File: src/rtl/poly_rej_sampler.sv
// poly_rej_sampler: rejection-samples N coefficients below P from a random word stream, then streams them to the store
// Ports: clk/reset (async, active-high); start pulse begins one polynomial;
// rnd_valid/rnd_in/rnd_ready random word handshake; sink_idle/write_req store request;
// coef_out streamed coefficient; busy/done status; reject_cnt saturating rejections.
module poly_rej_sampler #(
    parameter int P     = 17,
    parameter int N     = 8,
    parameter int LOG_N = 3,
    parameter int B     = 5
) (
    input  logic         clk,
    input  logic         reset,
    input  logic         start,
    input  logic         rnd_valid,
    input  logic [B-1:0] rnd_in,
    output logic         rnd_ready,
    input  logic         sink_idle,
    output logic         write_req,
    output logic [B-1:0] coef_out,
    output logic         busy,
    output logic         done,
    output logic [15:0]  reject_cnt
);
    typedef enum logic [1:0] {IDLE, COLLECT, REQ, STREAM} state_t;
    localparam logic [B-1:0]     P_W  = B'(P);
    localparam logic [LOG_N:0]   LAST = (LOG_N + 1)'(N - 1);
    state_t                  state, state_nx;
    logic [LOG_N:0]          count;
    logic [N-1:0][B-1:0]     coefs;
    logic                    accept, last, go;
    assign accept   = state == COLLECT && rnd_valid && rnd_in < P_W;
    assign last     = count == LAST;
    // start coinciding with done is still in IDLE but must not relaunch
    assign go       = start && !done;
    assign busy     = state != IDLE;
    assign coef_out = state == STREAM ? coefs[0] : '0;
    always_ff @(posedge clk or posedge reset)
        if (reset) state <= IDLE;
        else       state <= state_nx;
    always_comb begin
        state_nx  = state;
        rnd_ready = 1'b0;
        write_req = 1'b0;
        case (state)
            IDLE:    state_nx = go ? COLLECT : IDLE;
            COLLECT: begin
                rnd_ready = 1'b1;
                state_nx  = accept && last ? REQ : COLLECT;
            end
            REQ: begin
                write_req = sink_idle;
                state_nx  = sink_idle ? STREAM : REQ;
            end
            STREAM:  state_nx = last ? IDLE : STREAM;
            default: state_nx = IDLE;
        endcase
    end
    // coefficients enter at the tail and leave from index 0, so the first accepted word streams first
    always_ff @(posedge clk or posedge reset)
        if (reset) begin
            count      <= '0;
            coefs      <= '0;
            reject_cnt <= '0;
            done       <= 1'b0;
        end else begin
            done <= state == STREAM && last;
            case (state)
                IDLE: if (go) begin
                    count      <= '0;
                    reject_cnt <= '0;
                end
                COLLECT: if (accept) begin
                    coefs <= {rnd_in, coefs[N-1:1]};
                    count <= count + 1'b1;
                end else if (rnd_valid && reject_cnt != 16'hFFFF)
                    reject_cnt <= reject_cnt + 1'b1;
                REQ: if (sink_idle) count <= '0;
                STREAM: begin
                    coefs <= {B'(0), coefs[N-1:1]};
                    count <= count + 1'b1;
                end
                default: ;
            endcase
        end
endmodule

File: config.mk
export PLATFORM = ihp-sg13g2
export DESIGN_NAME = poly_rej_sampler
export DESIGN_NICKNAME = d
export VERILOG_FILES = /design/src/rtl/poly_rej_sampler.sv
export SDC_FILE = /design/constraint.sdc
export NUM_CORES = 1
export LEC_CHECK = 0
export BUFFER_PORTS_ARGS = -buffer_cell sg13g2_buf_1
export CELL_PAD_IN_SITES_DETAIL_PLACEMENT = 1
export CELL_PAD_IN_SITES_GLOBAL_PLACEMENT = 1
export CORE_MARGIN = 24
export CORE_UTILIZATION = 51
export DETAILED_ROUTE_END_ITERATION = 6
export HOLD_SLACK_MARGIN = 0.08
export MAX_ROUTING_LAYER = Metal4
export PLACE_DENSITY_LB_ADDON = 0.1
export SYNTH_ARGS = -nofsm -noshare
export SYNTH_HDL_FRONTEND = slang
export SYNTH_SLANG_ARGS = --single-unit
File: constraint.sdc
create_clock -name clk -period 2.3 [get_ports clk]
set_input_delay 0.345 -clock clk [delete_from_list [all_inputs] [get_ports clk]]
set_output_delay 0.345 -clock clk [all_outputs]
set_load 0.01 [all_outputs]
# After elaboration in Yosys (flattened, before gate mapping)

Cells that the tools add are included.

Add/sub/neg operators: 2
Multipliers: 0
Divide/modulo/power cells: 0
Order comparisons: 1
Equality and inequality tests: 10
Shift-type cells: 0
Multiplexer cells: 18
Bitwise gates (word level): 0
Reduce and logical (&&, ||, !) cells: 14

Operators by type and width:

| kind                                                 | count |
|---|---|
| one-hot mux 40 bit (2 select lines)                  | 1 |
| two-way mux 16 bit                                   | 3 |
| two-way mux 40 bit                                   | 1 |
| one-hot mux 16 bit (2 select lines)                  | 1 |
| adder 16 x 1 -> 16 bit (second input constant)       | 1 |
| != test 16 bit (second input constant)               | 1 |
| one-hot mux 4 bit (4 select lines)                   | 1 |
| two-way mux 4 bit                                    | 3 |
| != test 2 bit (second input constant)                | 4 |
| one-hot mux 2 bit (4 select lines)                   | 1 |
| logical AND 1 bit                                    | 6 |
| nonzero test 2 bit                                   | 3 |
| < comparator 5 bit (second input constant)           | 1 |
| two-way mux 5 bit                                    | 1 |
| adder 4 x 1 -> 4 bit (second input constant)         | 1 |
| equality test 2 bit (second input constant)          | 2 |
| equality test 4 x 3 -> 1 bit (second input constant) | 1 |
| two-way mux 1 bit                                    | 4 |
| two-way mux 2 bit                                    | 2 |
| AND reduction 4 bit                                  | 1 |
| AND reduction 3 bit                                  | 1 |
| equality test 2 x 1 -> 1 bit (second input constant) | 1 |
| logical NOT 2 bit                                    | 1 |
| != test 2 x 1 -> 1 bit (second input constant)       | 1 |
| 2 further kinds                                      | 2 |

Bits in registers: 63
Latch bits: 0
Memory bits (writable): 0
Memory bits (read-only): 0
Input port bits: 10
Output and inout bits: 25
Logic and storage cells: 57
Memories kept: 0

# Depth between registers and ports, before layout

Word-level depth: 6
Depth in mapped cells: 8
Gate-level depth less buffers: 6

# Worst setup path before layout

No wires, ideal clock.

Kind: in2reg
Start point: in rnd_valid
End point: reg reject_cnt[14]
Setup time: 0.127 ns
Arrival time: 1.205 ns
Required time: 2.173 ns
Slack: 0.968 ns
Cell stages on the path: 5
Buffers on the path: 0
Path through: nand4_1 nor4_2 nand4_1 or2_1 o21ai_1

Longest elaborated chain between the ends: 4

Ends and longest elaborated chain:

| item                                   | RTL line | source |
|---|---|---|
| start, declared                        | 14       | `input logic rnd_valid,` |
| logical AND 1 bit (2 in series)        | 31       | `assign accept = state == COLLECT && rnd_valid && rnd_in < P_W;` |
| != test 2 bit (no source line)         | -        |  |
| AND reduction 4 bit (no source line) * | -        |  |
| end signal, assigned                   | 76       | `reject_cnt <= reject_cnt + 1'b1;` |
| end, declared                          | 22       | `output logic [15:0] reject_cnt` |

Mark *: on every way between the ends. The rest lies on a longest branch, timed or not.
A chain may end at the register's enable or synchronous reset.

# Worst setup path after layout

Start point: reg state[0]
End point: out rnd_ready

Longest elaborated chain between the ends: 2

Ends and longest elaborated chain:

| item                         | RTL line | source |
|---|---|---|
| start, declared              | 27       | `state_t state, state_nx;` |
| start signal, assigned       | 39       | `else state <= state_nx;` |
| equality test 2 x 1 -> 1 bit | 44       | `case (state)` |
| two-way mux 1 bit            | 44       |  |
| end, declared                | 16       | `output logic rnd_ready,` |

No other way between the ends.

==> run_results.csv <==
group,metric,value,unit
run_status,status,"complete, but fails checks",
run_status,violations,"max-fanout violations",
min_path,hp-class,"input port to flip-flop",
cts,cts_root_buf,"buf_4",
synth,synthDistinctLibCells,25,
placed_design,gp_congestion,0.631,
route,drc,0,
cts,clock_latency,0.33,ns
timing,clock_skew,0.00454,ns
timing,setup_slack,0.752,ns
timing,rsz0062_at_grt,"false",
global_routing,antenna_found_initial,0,
floorplanning,core.rowCount,26,
route,drt_iter0_markers,113,
cells_and_area,final_util,60.1,%
synth,synth_cells,262,
route,viasPerCell,6.46,
route,route.metal3.wl,4400,µm
cts,ctsResizeCount,0,
route,wl_metal2,4940,µm
timing,slew_viol_final,0,
cts,numCtsBuffers,17,
placed_design,pre_cts_slack,0.640,ns
power_and_ir_drop,p_leak,253,nW
setup_path,cp-start-kind,"flip-flop",
setup_path,critPathCaptureType,"output pin",
timing,max_freq,646,MHz
power_and_ir_drop,switching_share,22.5,%
synth,seq_area_frac_synth,59.2,%
cells_and_area,nNetsFinal,340,
placed_design,port_buffers,34,
timing,tns,0,ns
synth,synth_top_area_share,59.2,%
synth,synth_warnings,1,
power_and_ir_drop,combPwrFrac,21.5,%
global_routing,grt_pass1_wl,15200,µm
timing,hold_viol,0,
synth,ys_ff_latch,63,
setup_path,critical_path_arrival,1.20,ns
setup_path,cp.required,1.96,ns
cts,path_clk_slew,0.03,ns
floorplanning,die_y,149,µm
flow_run,max_cap_viol_count,0,
synth,synth_area_leaders,"dfrbpq_1 (59%), mux2_1 (13%), o21ai_1 (4.0%)",
setup_path,crit_type,"flip-flop to output pin",
cells_and_area,n_antenna_cell,0,
route,drt-total-wl,9410,µm
placed_design,dp_hpwl,7180,µm
floorplanning,core,9910,µm²
global_routing,grt_max_degree,17,
cts,clk_path_buf_depth,2,
route,avgRoutedWirePerCell,28.6,µm
route,routed-via-count,2124,
timing,slew-limit-headroom,84.2,%
cts,hold_buffers,0,
timing,drv_fanout,1,
cells_and_area,multi_input_area,1960,µm²
floorplanning,die_w,149,µm
setup_path,critPathMaxFanout,8,
global_routing,gr-usage-all-layers,8.68,%
timing,period_share,67.3,%
cts,cts.htree.levels,4,
cells_and_area,syn2layout_area_growth,14.2,%
cts,cts_setup_buffers,0,
floorplanning,die_area,22200,µm²
cts,clkSinkCount,63,
synth,netlist_area,5220,µm²
power_and_ir_drop,seqPwrFrac,56.7,%
cells_and_area,regArea,3090,µm²
cells_and_area,drive_gt1_share,6.38,%
floorplanning,io_pins,35,
route,metal4WireLength,69,µm
route,ant_nets,0,
power_and_ir_drop,powerDensity,631,nW/µm²
power_and_ir_drop,finalPower,3.76,mW
power_and_ir_drop,power_switching,0.845,mW
cells_and_area,fillers,612,
cts,cts_tree,"done",
floorplanning,well_tap_count,0,
timing,worst_slew_pin_slew,0.396,ns
route,dr.pass1.iters,4,
power_and_ir_drop,clockPowerShare,21.8,%
timing,setup_viol,0,
global_routing,grt_pass1_vias,2318,
power_and_ir_drop,vdd_drop_max,3.47,mV
synth,yosys.area.top_type,"dfrbpq_1",
global_routing,grt_overflow,0,
floorplanning,start_util,52.7,%
synth,synth_fp_nets,272,
power_and_ir_drop,internal_power,2.91,mW
timing,min_period,1.55,ns
timing,fin_hold_ws,0.202,ns
synth,syn_avg_cell_area,19.9,µm²
==> final cells by class <==
class / instances / area share (%)
multi-input combinational: 173 / 32.8
timing repair buffer: 58 / 7.13
clock inverter: 1 / 0.0914
inverter: 17 / 1.58
clock buffer: 17 / 6.58
sequential: 63 / 51.8
==> worst max-delay path, stage by stage (launching register included) <==
cell	delay [ns]
dfrbpq_1	0.23
nand2b_1	0.22
inv_2	0.08
buf_1	0.20
buf_1	0.14
==> per-layer routing <==
layer	up-vias	GRT usage [%]	part of all wire [%]
Metal5	-	-	0
Metal4	0	0.147	0.73
Metal3	8	10.2	47
Metal2	998	15.2	53
Metal1	1118	-	-
==> synthesized netlist by cell type <==
cell and number:
nand3_1 12, a22oi_1 8, buf_2 4, or4_1 2
and3_1 1, inv_2 1, or2_1 1, nor4_2 1
dfrbpq_1 63, a21oi_1 18, nand2_1 14, buf_1 4
mux2_1 37, nor4_1 1, nor2b_1 1, buf_4 1
nor3_1 9, inv_1 16, o21ai_1 23, nor2_1 10
nand2b_1 5, a21o_1 9, and2_1 13, nand4_1 7
and4_1 1
==> power groups by stage <==
stage / Sequential [mW] / Combinational (mW) / Clock [mW]
2_1_floorplan: 2.11 / 0.621 / 0
3_3_place_gp: 2.14 / 0.792 / 0
3_5_place_dp: 2.15 / 0.817 / 0
4_1_cts: 2.14 / 0.824 / 0.842
5_1_grt: 2.16 / 0.901 / 0.883
6_report: 2.13 / 0.808 / 0.821
==> layout by cell type, fill, tap and decap left out, types with 10 or more instances in the layout <==
cell	n
dfrbpq_1	63
buf_1	56
mux2_1	37
o21ai_1	23
a21oi_1	18
inv_1	17
buf_8	16
nand2_1	14
and2_1	13
nand3_1	12
nor2_1	10
==> logic make-up after synthesis <==
logic type | synth area share, %
muxes | 12.9
AOI/OAI and AO/OA | 11.0
DFF | 59.2
buffers and inverters | 3.34
and+or+nand+nor | 13.6
==> state kept, by name, indices dropped and copies added (netlist names) <==
name / flops
coefs: 40
reject_cnt: 16
count: 4
done: 1
state: 2
==> worst paths after layout <==
path | depth (start not counted) | endpoint | start | slack, ns
min reg2reg | 2 | count[3]$_DFFE_PP0P_ | count[3]$_DFFE_PP0P_ | 0.30
max | 4 | rnd_ready | state[0]$_DFF_PP0_ | 0.75
min in group asynchronous | 2 | coefs[37]$_DFFE_PP0P_ | reset | 0.37
min | 3 | coefs[37]$_DFFE_PP0P_ | rnd_in[2] | 0.20
max reg2reg | 6 | reject_cnt[14]$_DFFE_PP0P_ | reject_cnt[0]$_DFFE_PP0P_ | 0.82
max in group asynchronous | 5 | coefs[10]$_DFFE_PP0P_ | reset | 1.39
==> through the flow <==
step,instances,cell area [µm²]
final,329,5960
after global routing,329,5960
after CTS,329,5960
after detailed placement,311,5560
after global placement,311,5560
after floorplan,262,5220
(Power assumes the default switching activity.)
